**config.mk**
```make
export PLATFORM = asap7
export DESIGN_NAME = seven_seg_capture
export DESIGN_NICKNAME = d
export VERILOG_FILES = /design/src/rtl/seven_seg_capture.sv
export SDC_FILE = /design/constraint.sdc
export NUM_CORES = 1
export LEC_CHECK = 0
export BUFFER_PORTS_ARGS = -buffer_cell BUFx2_ASAP7_75t_R
export CAP_MARGIN = 20
export CORE_ASPECT_RATIO = 0.9
export CORE_UTILIZATION = 55
export CORNER = TC
export CTS_BUF_LIST = BUFx2_ASAP7_75t_R
export DETAILED_ROUTE_END_ITERATION = 12
export PLACE_DENSITY = 0.73
export SLEW_MARGIN = 20
export SYNTH_ARGS = -nofsm -noshare
export SYNTH_HDL_FRONTEND = slang
export SYNTH_SLANG_ARGS = --single-unit
```
**constraint.sdc**
```tcl
# times in ps, capacitances in fF
create_clock -name clk -period 852 [get_ports clk]
set_input_delay 85.2 -clock clk [delete_from_list [all_inputs] [get_ports clk]]
set_output_delay 85.2 -clock clk [all_outputs]
set_load 1 [all_outputs]
```
**src/rtl/seven_seg_capture.sv**
```systemverilog
// seven_seg_capture: receive-side monitor for a multiplexed, active-low
// 7-segment bus. It synchronizes the segment and anode lines, waits for each
// digit's pattern to stay unchanged for STABLE_CYCLES samples, decodes the
// pattern back to a hex nibble and stores it in the slot chosen by the anode.
module seven_seg_capture #(
    parameter int STABLE_CYCLES = 4,
    parameter int CNT_W         = 8
) (
    input  logic        clk,
    input  logic        rst,
    input  logic [6:0]  seg,
    input  logic [3:0]  an,
    output logic [15:0] digits,
    output logic [3:0]  digit_valid,
    output logic        frame_done,
    output logic        err
);

    // Per-cycle phase of the tracker. CAPTURE is the single cycle in which
    // the current synchronized sample is the STABLE_CYCLES-th equal one.
    localparam logic [1:0] IDLE    = 2'd0;
    localparam logic [1:0] TRACK   = 2'd1;
    localparam logic [1:0] CAPTURE = 2'd2;
    localparam logic [1:0] HOLD    = 2'd3;

    localparam logic [CNT_W-1:0] CNT_LAST = CNT_W'(STABLE_CYCLES - 1);

    // Two-flop synchronizer stages plus the previous synchronized sample.
    logic [6:0]       seg_s1_q, seg_s2_q, seg_prev_q;
    logic [3:0]       an_s1_q, an_s2_q, an_prev_q;

    logic [1:0]       state_q, state_d, phase;
    logic [CNT_W-1:0] cnt_q, cnt_d, run;

    logic [15:0]      digits_q, digits_d;
    logic [3:0]       valid_q, valid_d;
    logic [3:0]       mask_q, mask_d;
    logic             frame_q, frame_d;
    logic             err_q, err_d;

    logic             an_legal;
    logic             same;
    logic             capture;
    logic [1:0]       slot;
    logic [4:0]       dec;

    // Maps an active-low segment pattern (a..g on bits 6..0) to {ok, nibble}.
    function automatic logic [4:0] decode_seg(input logic [6:0] p);
        logic [4:0] r;
        case (p)
            7'b0000001: r = {1'b1, 4'h0};
            7'b1001111: r = {1'b1, 4'h1};
            7'b0010010: r = {1'b1, 4'h2};
            7'b0000110: r = {1'b1, 4'h3};
            7'b1001100: r = {1'b1, 4'h4};
            7'b0100100: r = {1'b1, 4'h5};
            7'b0100000: r = {1'b1, 4'h6};
            7'b0001111: r = {1'b1, 4'h7};
            7'b0000000: r = {1'b1, 4'h8};
            7'b0000100: r = {1'b1, 4'h9};
            7'b0001000: r = {1'b1, 4'hA};
            7'b1100000: r = {1'b1, 4'hB};
            7'b0110001: r = {1'b1, 4'hC};
            7'b1000010: r = {1'b1, 4'hD};
            7'b0110000: r = {1'b1, 4'hE};
            7'b0111000: r = {1'b1, 4'hF};
            default:    r = 5'b0_0000;
        endcase
        return r;
    endfunction

    // True when exactly one anode line is driven low.
    function automatic logic one_hot_low(input logic [3:0] a);
        return (a == 4'b1110) || (a == 4'b1101) ||
               (a == 4'b1011) || (a == 4'b0111);
    endfunction

    // Digit position selected by a legal anode pattern.
    function automatic logic [1:0] anode_slot(input logic [3:0] a);
        logic [1:0] s;
        case (a)
            4'b1101: s = 2'd1;
            4'b1011: s = 2'd2;
            4'b0111: s = 2'd3;
            default: s = 2'd0;
        endcase
        return s;
    endfunction

    assign an_legal = one_hot_low(an_s2_q);
    assign same     = (seg_s2_q == seg_prev_q) && (an_s2_q == an_prev_q);
    assign slot     = anode_slot(an_s2_q);
    assign dec      = decode_seg(seg_s2_q);

    // Synchronize the raw bus and remember the previous synchronized sample;
    // reset to an idle bus (all lines high) so the first real sample is new.
    always_ff @(posedge clk or posedge rst) begin
        if (rst) begin
            seg_s1_q   <= 7'h7F;
            seg_s2_q   <= 7'h7F;
            seg_prev_q <= 7'h7F;
            an_s1_q    <= 4'hF;
            an_s2_q    <= 4'hF;
            an_prev_q  <= 4'hF;
        end else begin
            seg_s1_q   <= seg;
            seg_s2_q   <= seg_s1_q;
            seg_prev_q <= seg_s2_q;
            an_s1_q    <= an;
            an_s2_q    <= an_s1_q;
            an_prev_q  <= an_s2_q;
        end
    end

    // Stability tracking: counter holds (equal samples - 1) of the current run.
    always_comb begin
        run   = '0;
        phase = IDLE;
        if (!an_legal) begin
            phase = IDLE;
        end else if (state_q == HOLD && same) begin
            phase = HOLD;
        end else begin
            run   = (state_q == TRACK && same) ? cnt_q + CNT_W'(1) : '0;
            phase = (run == CNT_LAST) ? CAPTURE : TRACK;
        end
    end

    // Next FSM state and counter; a capture always parks the tracker in HOLD.
    always_comb begin
        capture = (phase == CAPTURE);
        state_d = capture ? HOLD : phase;
        cnt_d   = (phase == TRACK) ? run : '0;
    end

    // Slot update, error pulse and frame bookkeeping for a capture cycle.
    always_comb begin
        digits_d = digits_q;
        valid_d  = valid_q;
        err_d    = 1'b0;
        frame_d  = (mask_q == 4'hF);
        mask_d   = frame_d ? 4'h0 : mask_q;
        if (capture) begin
            if (dec[4]) begin
                digits_d[{slot, 2'b00} +: 4] = dec[3:0];
                valid_d[slot]                = 1'b1;
                mask_d[slot]                 = 1'b1;
            end else begin
                valid_d[slot] = 1'b0;
                err_d         = 1'b1;
            end
        end
    end

    // State, counter and output registers.
    always_ff @(posedge clk or posedge rst) begin
        if (rst) begin
            state_q  <= IDLE;
            cnt_q    <= '0;
            digits_q <= '0;
            valid_q  <= '0;
            mask_q   <= '0;
            frame_q  <= 1'b0;
            err_q    <= 1'b0;
        end else begin
            state_q  <= state_d;
            cnt_q    <= cnt_d;
            digits_q <= digits_d;
            valid_q  <= valid_d;
            mask_q   <= mask_d;
            frame_q  <= frame_d;
            err_q    <= err_d;
        end
    end

    assign digits      = digits_q;
    assign digit_valid = valid_q;
    assign frame_done  = frame_q;
    assign err         = err_q;

endmodule

```
Word level (Yosys, flattened, before mapping)

Index checks and enable logic that the tools add are counted.

Bits in registers: 69
Input bits: 13
Output and inout bits: 22
Word-level logic and storage cells: 78

$add $sub $neg: 2
$lt $le $gt $ge: 2
Eq/ne operators: 27
Shift-type cells: 2
Muxes and demuxes: 19
Bitwise operators: 4
Reduce and logical (&&, ||, !) cells: 9

Operators with widths:

| kind                     | number |
|---|---|
| $pmux W5 S16             | 1 |
| $eq A7 B6 Y1 const B     | 5 |
| $mux W8                  | 4 |
| $eq A7 B7 Y1 const B     | 4 |
| $bwmux W16               | 1 |
| $eq A4 B4 Y1 const B     | 4 |
| $mux W4                  | 4 |
| $shift A4 B6 Y16 const A | 1 |
| $shiftx A4 B6 Y16        | 1 |
| $eq A7 B3 Y1 const B     | 2 |
| $eq A7 B4 Y1 const B     | 2 |
| $add A8 B1 Y8 const B    | 1 |
| $eq A8 B2 Y1 const B     | 1 |
| $mux W2                  | 4 |
| $or A4 B4 Y4             | 2 |
| $eq A7 B1 Y1 const B     | 1 |
| $eq A7 B5 Y1 const B     | 1 |
| $eq A7 B7 Y1             | 1 |
| $logic_not A7 Y1         | 1 |
| $neg A4 Y6               | 1 |
| $pmux W2 S3              | 1 |
| $and A4 B4 Y4            | 1 |
| $eq A2 B1 Y1 const B     | 2 |
| $eq A2 B2 Y1 const B     | 2 |
| other kinds (10)         | 17 |

Logic depth before layout (Yosys ltp)

Gate-level depths: netlist (run 1).

Depth after elaboration: 10
Mapped depth: 9

Worst setup path before layout (run 1)

Ideal clock, no wire load.

Kind: reg2reg
From: reg seg_s2_q[3]
To: reg digits_q[13], in the netlist digits[13]
Setup time: 18.8 ps
Data arrival time: 299.3 ps
Data required time: 833.2 ps
Slack: 533.9 ps
Stages on the path, launching flop included: 9
Buffers on the path: 2
Period minus slack after synthesis: 318.1 ps
Path through: DFFASRHQNx1 BUFx3 OA211x2 AND4x1 AO21x1 OR4x2 BUFx6f NAND3x2 OA21x2

Word-level cells in the longest chain between the ends: 10
Elaborated cells on any way between the ends: 30

RTL lines:

| what                        | RTL line | text |
|---|---|---|
| start, declared             | 29       | `logic [6:0] seg_s1_q, seg_s2_q, seg_prev_q;` |
| start signal, assigned      | 107      | `seg_s2_q <= seg_s1_q;` |
| $eq A7 B7 Y1                | 91       | `assign same = (seg_s2_q == seg_prev_q) && (an_s2_q == an_prev_q);` |
| $logic_and A1 B1 Y1         | 91       |  |
| $logic_and A1 B1 Y1         | 124      | `run = (state_q == TRACK && same) ? cnt_q + CNT_W'(1) : '0;` |
| $mux W8                     | 124      |  |
| $eq A8 B2 Y1                | 125      | `phase = (run == CNT_LAST) ? CAPTURE : TRACK;` |
| $mux W2                     | 125      |  |
| $mux W2                     | 121      | `end else if (state_q == HOLD && same) begin` |
| $mux W2                     | 119      | `if (!an_legal) begin` |
| $eq A2 B2 Y1                | 131      | `capture = (phase == CAPTURE);` |
| $reduce_and A2 Y1 (no line) | -        |  |
| end signal, assigned        | 168      | `digits_q <= digits_d;` |
| end, declared               | 35       | `logic [15:0] digits_q, digits_d;` |

Several ways; a longest one is shown, not always the timed one.
A chain may end at the register's enable or synchronous reset.

Worst setup path after layout (run 1)

From: reg seg_s2_q[6]
To: reg digits_q[5], in the netlist digits[5]

Same word-level chain as after synthesis.

==> results of run 1 <==
metal layers:
| metal | up-vias | global-route usage, % | routed length (um) |
|---|---|---|---|
| M7 | - | 0 | 0 |
| M4 | 23 | 3.09 | 81 |
| M1 | 1087 | - | - |
| M5 | 0 | 2.29 | 19 |
| M6 | 0 | 0 | 0 |
| M2 | 1593 | 16.5 | 257 |
| M3 | 177 | 14.8 | 349 |
synthesized netlist by cell type (3+ instances only):
cell type	number	share of area, %
DFFASRHQNx1_ASAP7_75t_R	69	57
INVx1_ASAP7_75t_R	48	4.5
AND3x1_ASAP7_75t_R	23	4.4
AO21x1_ASAP7_75t_R	21	4.0
OA21x2_ASAP7_75t_R	17	3.8
AND4x1_ASAP7_75t_R	11	2.4
NAND2x1_ASAP7_75t_R	11	2.1
XNOR2x2_ASAP7_75t_R	11	3.8
AND2x2_ASAP7_75t_R	9	1.7
OR3x1_ASAP7_75t_R	8	1.5
NOR2x1_ASAP7_75t_R	6	1.1
OR2x2_ASAP7_75t_R	6	1.1
OR4x1_ASAP7_75t_R	6	1.3
BUFx3_ASAP7_75t_R	5	0.95
INVx2_ASAP7_75t_R	5	0.63
NAND3x1_ASAP7_75t_R	5	1.7
OAI21x1_ASAP7_75t_R	5	1.3
AND5x1_ASAP7_75t_R	4	1.0
BUFx6f_ASAP7_75t_R	4	1.3
OA211x2_ASAP7_75t_R	3	0.76
XOR2x2_ASAP7_75t_R	3	1.0
final timing paths:
kind / startpoint / end / slack (ps) / depth (start not counted)
max: seg_s2_q[6]$_DFF_PP1_ / digits[5]$_DFFE_PP0P_ / 442 / 6
max in group asynchronous: rst / an_prev_q[0]$_DFF_PP1_ / 642 / 3
min in group asynchronous: rst / digits[7]$_DFFE_PP0P_ / 50 / 2
min: seg[5] / seg_s1_q[5]$_DFF_PP1_ / 15 / 1
max reg2reg: seg_s2_q[6]$_DFF_PP1_ / digits[5]$_DFFE_PP0P_ / 442 / 6
min reg2reg: seg_s1_q[5]$_DFF_PP1_ / seg_s2_q[5]$_DFF_PP1_ / 44 / 1
state kept, by name, summed over array words and instances, names as in the netlist, 4 cells and up:
name,count
digits,16
seg_s2_q,7
an_s2_q,4
seg_prev_q,7
digit_valid,4
cnt_q,8
an_prev_q,4
seg_s1_q,7
mask_q,4
an_s1_q,4
area by class of cell:
| type | count | area, um2 | share of cell area, % |
|---|---|---|---|
| tap | 62 | 1.81 | 3.38 |
| inverter | 53 | 2.41 | 4.50 |
| timing repair buffer | 35 | 2.57 | 4.80 |
| sequential | 69 | 26.2 | 48.9 |
| clock inverter | 7 | 0.525 | 0.982 |
| clock buffer | 9 | 0.656 | 1.23 |
| multi-input combinational | 156 | 16.3 | 30.5 |
| tie | 69 | 3.02 | 5.64 |
metrics by stage:
stage | total power, mW | hold WS, ps | setup WS (ps) | cell area (um2) | util, %
6_report | 0.130 | 14.6 | 442 | 53.5 | 66.5
5_1_grt | 0.135 | 7.89 | 428 | 53.5 | 66.5
4_1_cts | 0.131 | 13.0 | 443 | 53.5 | 66.5
3_5_place_dp | 0.0833 | 46.9 | 451 | 52.3 | 65.0
3_3_place_gp | 0.0832 | 46.7 | 455 | 52.3 | 65.0
2_1_floorplan | 0.0824 | 46.6 | 448 | 49.2 | -
where the power goes:
group | switching [mW] | internal (mW)
combinational | 0.00857 | 0.00495
clock | 0.0348 | 0.0138
sequential | 0.00282 | 0.0648
logic make-up after synthesis:
group / count (synthesis) / synth area share (%)
XOR/XNOR: 14 / 4.85
AND/OR/NAND/NOR: 95 / 20.5
buffers and inverters: 65 / 8.04
flip-flops: 69 / 56.6
other: 1 / 0.0946
AO/OA/AOI/OAI: 47 / 9.99
==> results, run 1 <==
- The class of the tightest hold or removal check is in2reg.
- The share of cells above drive strength 1 is around 28%.
- The largest single stage delay on the critical path is 109 ps.
- TritonCTS built the clock tree.
- For this run, the post-layout net count is approximately 410.
- The number of buffers created by CTS is 9.
- The tree is rooted in a BUFx2_ASAP7_75t_R.
- For this design the ratio of total power to cell area is 2430 nW/um2.
- The count of cells resized by post-cts repair is 0.
- The final count of negative-setup-slack endpoints is 0.
- The tree built by TritonCTS fans out to roughly 70 sinks.
- The synthesized netlist occupies a cell area of approximately 46 um2.
- The width of the die is approximately 12 um.
- The clock arrives with 7.44 ps of skew.
- The aggregate global-route resource usage is 7.46%.
- The highest clock rate is roughly 2.4 GHz.
- The register area share after synthesis is a little under three fifths.
- The final hold violation count is 0.
- The max-capacitance violation count is 0.
- The clock insertion delay at the later pin of the skew report is 65 ps.
- Buffers inserted to repair hold after CTS numbered 0.
- After layout, the worst path uses 48.1% of the clock period.
- The arrival time of data at the critical path endpoint is about 460 ps.
- The number of buffer and inverter stages on the critical path is 0.
- The worst-case IR drop observed on VDD is 1.01 mV.
- The start-to-end type of the worst setup path is reg2reg.
- The detailed-route wire length is 708 um.
- 0 antenna diodes ended up in the layout.
- Synthesis inferred 69 register bits.
- The worst setup path is launched from a flop.
- The total iterations of the first detailed-routing run is 4.
- The detail-routed via count per cell is 6.26.
- The number of nets still failing antenna checks after routing is 0.
- At the pin with the least slew margin, the transition time is 151 ps.
- The slowest stage of the critical path belongs to the cell DFFASRHQNx1_ASAP7_75t_R.
- The predominant post-synthesis flop cell is DFFASRHQNx1_ASAP7_75t_R.
- For this run, the number of Yosys warnings is 1.
- The dominant delay contributor by cell family on the critical path is simple AND/OR/NAND/NOR gates.
- The number of levels in the clock H-tree is 3.
- The effective utilization at floorplan is between 50% and 60%.
- The number of pins with negative max-slew slack in the final report came to 0.
- The via count of the first global-routing pass is 2,634.
- The total vias in the final route is 2,880.
- The global placer's final weighted congestion is 0.553.
- The number of setup buffers added after CTS is 0.
- For this run, asynchronously set or reset flops after synthesis account for 100%.
- For the worst setup path, the data required time is 899 ps.
- The remaining global-route overflow is 0.
- The floorplan has 31 rows.
- The count of non-filler cells in the finished layout is 460.
- The number of buffers added on ports is 34.
- For the final routed database, the setup TNS stands at 0 ps.
- The first global-routing pass estimated around 1.2 mm of wire.
- The run finished with clean final reports.
- Setup repair after global routing left no endpoint under its margin.
- The maximum count of clock buffers along a single path is 2.
- The normalized max-slew margin is 52.9%.
- The largest driver fanout on the critical path is 23.
- The critical path goes through AND2x2, AND5x1, OR4x1, OR4x2, NAND3x1, OA21x2.
- After detailed routing, the average wire length per cell comes to 1.54 um.
- The post-synthesis cell type count is 31.
- The first routing iteration left 101 violations.
- The floorplan step set the die height to between 10 and 15 um.
- In the routed design, unresolved DRC markers number 0.
- Entering global routing, the biggest net connects 44 pins.
- Counting the fill cells in the layout gives 425.
- The wire-length estimate of the detail-placed layout is about 530 um.
- The number of primary I/O pins is 35.
- The core region area is between 80 and 90 um2.
- The capturing element type of the critical path is a flop.
- Relative to the synthesized area, the layout overhead comes to 15.6%.
- Clock-pin slew was measured on the worst setup and hold paths at 37 ps.
- In this run, placement finished with an instance count of 444.
- The per-instance average area after synthesis is 0.159 um2.
- The area of the die is 125 um2.
- In the layout the commonest cells are DFFASRHQNx1_ASAP7_75t_R, TIEHIx1_ASAP7_75t_R, INVx1_ASAP7_75t_R, BUFx2_ASAP7_75t_R, AND3x1_ASAP7_75t_R.
- For the finished layout, the period the worst path requires is 410 ps.
- For this design the static power due to leakage is 36.2 nW.
- The post-synthesis instance total is 291.
Power figures use the tool's default switching activity.
==> inputs of run 2 (changes only) <==
--- a/config.mk
+++ b/config.mk
@@ -12,7 +12,7 @@
 export CORNER = TC
 export CTS_BUF_LIST = BUFx2_ASAP7_75t_R
 export DETAILED_ROUTE_END_ITERATION = 12
-export PLACE_DENSITY = 0.73
+export PLACE_DENSITY = 0.76
 export SLEW_MARGIN = 20
 export SYNTH_ARGS = -nofsm -noshare
 export SYNTH_HDL_FRONTEND = slang
==> constraint.sdc (replaced) <==
# times in ps, capacitances in fF
create_clock -name clk -period 330 [get_ports clk]
set_input_delay 33 -clock clk [delete_from_list [all_inputs] [get_ports clk]]
set_output_delay 33 -clock clk [all_outputs]
set_load 1 [all_outputs]
==> run 2 against run 1 <==
Effect of this change:
- the flow now finishes with violations (negative setup slack)
- highest routed layer unchanged
- critical endpoint is now digits[10]$_DFFE_PP0P_
- clock power rose to 2.6 times the previous value
- largest cell class unchanged
- total power increased to 2.7 times the previous value
- sequential cell count unchanged
==> results, run 2 (synthesis gave the netlist of run 1 again) <==
- The flow ran to the end, but the final reports show violations.
- The final reports fail on negative setup slack.
- After detailed routing, the wire length on M2 is 283 um.
- Once detailed placement completed, the half-perimeter wirelength came to just under 600 um.
- The area of the die is 125 um2.
- The via count of the first global-routing pass is 3,003.
- The final count of negative-setup-slack endpoints is 17.
- The number of levels in the clock H-tree is 3.
- In this run, the clock network consumes 36.0% of the power.
- The number of pins with negative max-slew slack in the final report came to 0.
- The start-to-end type of the worst setup path is reg2reg.
- The number of nets still failing antenna checks after routing is 0.
- The cell family contributing the most delay on the critical path is simple AND/OR/NAND/NOR gates.
- The clock tree from TritonCTS is done.
- In the detailed route, the total length drawn on M4 is around 77 um.
- The clock sink count is 69.
- The aggregate global-route resource usage is under 10%.
- The first global-routing pass estimated 1.33 mm of wire.
- Registers are responsible for roughly half of the overall power.
- At the end of routability-driven placement, the weighted congestion stood at 0.577.
- For the pin with the worst max-slew slack, the measured transition is 106 ps.
- The largest driver fanout on the critical path is 12.
- The worst-case IR drop observed on VDD is between 2 and 3 mV.
- The amount of wire on M3 after detailed routing is 419 um.
- The count of buffers added on input and output ports is 34.
- The highest clock rate is 2.94 GHz.
- The leakage power of the design is 45.3 nW.
- At the end of the flow the core is filled with cells to 74.4%.
- From synthesis to final layout, the design area changed by 29.4%.
- Entering global routing, the biggest net connects 34 pins.
- The top cell types in the final layout, fill and taps aside, are BUFx2_ASAP7_75t_R, DFFASRHQNx1_ASAP7_75t_R, TIEHIx1_ASAP7_75t_R, INVx1_ASAP7_75t_R, BUFx3_ASAP7_75t_R.
- The detail-routed via count per cell is 6.01.
- The total vias in the final route is between 3,000 and 4,000.
- The clock insertion delay at the later pin of the skew report is between 60 and 70 ps.
- The layout filler cell count is 422.
- The worst path uses 103% of the clock period.
- 0 antenna diodes ended up in the layout.
- Summing all non-filler instances in the final layout gives an area of ~60 um2.
- Walking the worst path, the cells encountered are BUFx3, AND3x1, AND4x1, OR4x1, OR4x2, BUFx6f, NAND2x2, OA21x2.
- The arrival time of data at the critical path endpoint is 385 ps.
- In this run the clock root is driven by a BUFx2_ASAP7_75t_R.
- Measured along the x axis, the die boundary spans approximately 12 um.
- Together, buffers and inverters on the worst path number 2.
- STA classifies the critical path endpoint as a flop.
- Across the run, the number of max-cap violations was 0.
- The final hold violation count is 0.
- The reg2reg setup slack is -10 ps.
- The core region area is 80.5 um2.
- The remaining global-route overflow is 0.
- Between clock sinks in the finished design, the worst skew comes to 7.40 ps.
- After detailed routing, the average wire length per cell comes to approximately 1.5 um.
- Of the total power, the share spent switching nets is a little over a third.
- The total iterations of the first detailed-routing run is 2.
- STA puts the critical path data required time at 375 ps.
- Combinational logic burns about 16% of the power.
- The power spent charging and discharging nets is between 0.1 and 0.15 mW.
- Setup repair after global routing could not meet its margin everywhere.
- The maximum count of clock buffers along a single path is 2.
- The worst hold path belongs to the class in2async.
- The placement-stage cell area is roughly 55 um2.
- The post-route worst setup slack is -9.80 ps.
- The number of buffers created by CTS is 9.
- The register with the most flip-flops in the layout has 16 of them.
- The effective utilization at floorplan is 57.5%.
- For this design the top-level I/O count stands at 35.
- The total area of sequential cells is 26.2 um2.
- The die is about 11 um tall.
- The clock period minus final worst setup slack is 340 ps.
- The startpoint class of the critical path is a flop.
- In this run the core area contains 31 standard-cell rows.
- The routed design has 796 um of wire.
- The post-route netlist has about two fifths of its cells at a drive strength greater than 1.
- The commonest non-fill, non-tap cell in the layout is BUFx2_ASAP7_75t_R.
- The largest stage delay on the critical path is 78 ps.
- The detailed router's first-iteration violation count is 88.
- The net count of the finished layout is about 480.
- After detailed routing, the number of remaining DRC violations is 0.
- The footprint of the multi-input gates is 16.6 um2.
- The areal power density over the cells is between 5000 and 6000 nW/um2.
- The normalized max-slew margin is 66.8%.
- After clock tree synthesis, the clock-pin slew on the worst setup and hold paths is 38 ps.
- The critical-path cell with the highest stage delay is DFFASRHQNx1_ASAP7_75t_R.
- The internal power consumption is between 0.2 and 0.25 mW.
==> run 2: changes by cell type in the layout (fill, tap and decap cells not counted), moves of 2 or more <==
cell                delta
AND3x1_ASAP7_75t_R     -2
BUFx6f_ASAP7_75t_R     +9
AND4x1_ASAP7_75t_R     -3
AND4x2_ASAP7_75t_R     +3
BUFx3_ASAP7_75t_R     +26
BUFx2_ASAP7_75t_R     +34
==> run 2: worst min-delay path, cell delays in order <==
cell and delay (ps):
BUFx2_ASAP7_75t_R 15, BUFx2_ASAP7_75t_R 18, INVx2_ASAP7_75t_R 34
==> run 2: stage by stage <==
step	worst slack [ps]	hold WS, ps	total power [mW]	instances	TNS [ps]
3_5_place_dp	-9.12	38.5	0.222	468	-45.8
2_1_floorplan	11.9	22.6	0.213	359	0
3_3_place_gp	-1.46	38.4	0.221	468	-1.46
4_1_cts	-5.85	7.73	0.353	522	-39.4
5_1_grt	-13.2	3.72	0.366	529	-141
6_report	-9.80	7.82	0.355	529	-94.7
==> run 2: final cells by class <==
| cell class | count | area share [%] |
|---|---|---|
| multi-input combinational | 156 | 27.8 |
| tie | 69 | 5.04 |
| timing repair buffer | 104 | 14.4 |
| clock inverter | 7 | 0.901 |
| inverter | 53 | 4.02 |
| tap | 62 | 3.02 |
| clock buffer | 9 | 1.10 |
| sequential | 69 | 43.7 |
==> run 2: repair_timing <==
action                                  4_1_cts  5_1_grt
endpoints found under the hold margin        26        0
cloned                                        0        1
setup buffers                                 4        6
pin swaps                                     4       10
gates resized for setup                       1        9
endpoints found under the setup margin       24       26
hold buffers                                 34        0
==> run 2: final timing paths <==
path / from / to / cells after the start
max in group asynchronous: rst / seg_prev_q[0]$_DFF_PP1_ / 4
worst min register to register: seg_s1_q[6]$_DFF_PP1_ / seg_s2_q[6]$_DFF_PP1_ / 1
worst min-delay path: rst / an_s1_q[0]$_DFF_PP1_ / 3
worst max register to register: seg_s2_q[6]$_DFF_PP1_ / digits[10]$_DFFE_PP0P_ / 8
worst max-delay path: seg_s2_q[6]$_DFF_PP1_ / digits[10]$_DFFE_PP0P_ / 8
min in group clk: an[0] / an_s1_q[0]$_DFF_PP1_ / 4
==> run 2: power groups by stage <==
stage	registers, mW	logic, mW	clock network [mW]
floorplan	0.176	0.0363	0
global placement	0.177	0.0440	0
detailed placement	0.177	0.0446	0
CTS	0.171	0.0527	0.129
global route	0.172	0.0586	0.136
finish	0.171	0.0559	0.128
==> run 2: per-layer routing <==
metal	track usage [%]	part of all wire [%]
M2	17.5	36
M3	17.4	53
M4	2.90	9.7
M5	2.29	2.0
M6	0	0
M7	0	0
==> inputs of run 3 (changes only) <==
--- a/config.mk
+++ b/config.mk
@@ -13,6 +13,7 @@
 export CTS_BUF_LIST = BUFx2_ASAP7_75t_R
 export DETAILED_ROUTE_END_ITERATION = 12
 export PLACE_DENSITY = 0.76
+export REMOVE_ABC_BUFFERS = 1
 export SLEW_MARGIN = 20
 export SYNTH_ARGS = -nofsm -noshare
 export SYNTH_HDL_FRONTEND = slang
==> run 3 against run 2 <==
Effect of this change:
- the flow still finishes with violations (negative setup slack)
- via count down 0.69%
- routed wire length down 1.4%
- hold slack better by 6.2 ps
- register-to-register slack hardly changed
- largest power group unchanged
- count of clock-buffer cells in the layout is the same
- critical path depth decreased by 1
- sequential cell count unchanged
- sequential share of layout area decreased by 0.13 points
- die area unchanged
- final cell count up 0.57%
- sequential power about the same
==> results, run 3 (synthesis gave the netlist of run 1 again) <==
- The clock reaches the later pin of the worst-skew pair after approximately 65 ps.
- The via count of the first global-routing pass is 3,024.
- The number of clock buffers added by TritonCTS is 9.
- The commonest non-fill, non-tap cell in the layout is BUFx2_ASAP7_75t_R.
- The total length of routed M4 wires is 70 um.
- After routing the design area is 60.0 um2.
- The arrival time of data at the critical path endpoint is between 300 and 400 ps.
- The aggregate global-route resource usage is between 8 and 9%.
- In the layout the commonest cells are BUFx2_ASAP7_75t_R, DFFASRHQNx1_ASAP7_75t_R, TIEHIx1_ASAP7_75t_R, INVx1_ASAP7_75t_R, BUFx3_ASAP7_75t_R.
- The highest clock rate is approximately 3 GHz.
- For this run, the detailed router's first-pass iteration total came to 3.
- Once the floorplan was initialized, standard cells occupied 57.5% of the core.
- The areal power density over the cells is ~6000 nW/um2.
- The total instance count after detailed placement is 474.
- The floorplan step defined a core boundary enclosing 80.5 um2.
- The final hold violation count is 0.
- The number of nets still failing antenna checks after routing is 0.
- The leakage power of the design is 45.4 nW.
- The worst setup path is launched from a flop.
- The height of the die is 10.7 um.
- By startpoint and endpoint, the worst setup path is classified as reg2reg.
- The data required time at the worst endpoint is 376 ps.
- At the pin with the least slew margin, the transition time is 95.4 ps.
- Across the routed clock network, the largest skew measured is 6.84 ps.
- Once routing completed, OpenROAD measured the worst setup slack at -9.57 ps.
- The clock period minus final worst setup slack is 340 ps.
- The clock tree from TritonCTS is done.
- The class of the tightest hold or removal check is in2async.
- The worst setup slack after placement is -12.3 ps.
- The congestion estimate from routability-driven global placement came to 0.559.
- Detailed routing inserted a total of ~3,200 vias.
- The layout-stage area growth over the synthesis result is 29.8%.
- The detailed router finished its first iteration with 37 violations.
- Setup repair after global routing could not meet its margin everywhere.
- The placement-stage cell area is around 55 um2.
- Of all nets on the critical path, the largest fanout is 8.
- The share of cells above drive strength 1 is 39.8%.
- The detailed router put a total of 282 um of wire on M2.
- The first global-routing pass estimated ~1.3 mm of wire.
- No sink is reached through more buffers than the 2 on the longest clock path.
- The flow ran to the end, but the final reports show violations.
- In the routed layout, each cell is associated on average with a via count of a little under 6.
- The peak supply drop is 1.90 mV.
- Detailed placement finished with a half-perimeter wire length of 564 um.
- The die is between 10 and 15 um wide.
- Buffers placed on the I/O ports in this run total 34.
- The pin count of the biggest net entering global routing is 70.
- The amount of wire on M3 after detailed routing is approximately 410 um.
- The net count of the finished layout is ~480.
- The final core area utilization is 74.6%.
- The post-detailed-route wirelength per cell is 1.48 um.
- The clock net in this run drives a total of 69 sinks.
- The signal on the critical path passes through AND2x2, AND5x1, OR4x1, OR4x2, BUFx6f, NAND3x2, OA21x2.
- The clock tree synthesis step divided the H-tree into 3 levels.
- The detailed-route wire length is 785 um.
- Across the run, the number of max-cap violations was 0.
- The final count of negative-setup-slack endpoints is 17.
- The register with the most flip-flops in the layout has 16 of them.
- The final critical path takes up 103% of the cycle.
- In this run the top signal layer used is M5.
- The layout filler cell count is 399.
- The critical-path cell with the highest stage delay is DFFASRHQNx1_ASAP7_75t_R.
- The worst setup path is captured at a flop.
- The area of the die is 125 um2.
- In this design, the stage delay of the slowest critical-path cell is 81 ps.
- Adding up every negative setup slack in the final design gives -82.7 ps.
- The root cell of the clock tree is BUFx2_ASAP7_75t_R.
- The number of primary I/O pins is 35.
- Summed over all layers, the global routing overflow is 0.
- After detailed routing, the number of remaining DRC violations is 0.
- On the final layout, the worst hold slack is 14.0 ps.
- The number of pins with negative max-slew slack in the final report is 0.
- The total power is 0.355 mW.
- The clock input transition at the sequential cells of the worst setup and hold paths is about 36 ps.
- The number of antenna diodes in the final layout is 0.
- The count of standard-cell rows is 31.
- The normalized max-slew margin is between 70% and 80%.
- The count of non-filler cells in the finished layout is approximately 530.
- The final reports fail on negative setup slack.
-- run 3: timing repair --
item                                    in CTS  in global routing
endpoints found under the setup margin      27                 29
setup buffers                                6                  2
hold buffers                                34                  0
hold endpoints to repair                    37                  0
resized for setup                            5                  1
pin swaps                                   18                 10
-- run 3: worst paths after layout --
kind                                     endpoint  cells after the start                  start  slack (ps)
max                        digits[14]$_DFFE_PP0P_                      7  seg_s2_q[0]$_DFF_PP1_         -10
min                          state_q[1]$_DFF_PP0_                      4                    rst          14
max reg2reg                digits[14]$_DFFE_PP0P_                      7  seg_s2_q[0]$_DFF_PP1_         -10
min reg2reg                 seg_s2_q[0]$_DFF_PP1_                      1  seg_s1_q[0]$_DFF_PP1_          41
max in group asynchronous  an_prev_q[0]$_DFF_PP1_                      4                    rst         260
min in group clk            seg_s1_q[3]$_DFF_PP1_                      4                 seg[3]          14
-- run 3: power breakdown --
group / switching, mW / internal [mW] / leakage (nW)
sequential: 0.00327 / 0.167 / 11.0
combinational: 0.0301 / 0.0264 / 33.2
clock: 0.0917 / 0.0360 / 1.18
total: 0.125 / 0.230 / 45.4
-- run 3: worst max-delay path, delay by kind of cell (launching register included) --
family          cells  cell delay, ps
buf+inv             1              30
flops               1              81
compound gates      1              26
simple gates        5             183
-- run 3: routing by layer --
metal | vias to the layer above | global-route usage, %
M7 | - | 0
M6 | 0 | 0
M5 | 0 | 2.77
M4 | 25 | 2.71
M3 | 164 | 17.9
M2 | 1735 | 17.8
M1 | 1231 | -
-- run 3: area by class of cell --
cell class | count | area, um2 | area share (%)
Clock buffer | 9 | 0.656 | 1.09
Clock inverter | 7 | 0.525 | 0.874
Inverter | 53 | 2.41 | 4.01
Multi-Input combinational cell | 156 | 16.5 | 27.5
Sequential cell | 69 | 26.2 | 43.6
Tap cell | 62 | 1.81 | 3.01
Tie cell | 69 | 3.02 | 5.03
Timing Repair Buffer | 107 | 8.95 | 14.9
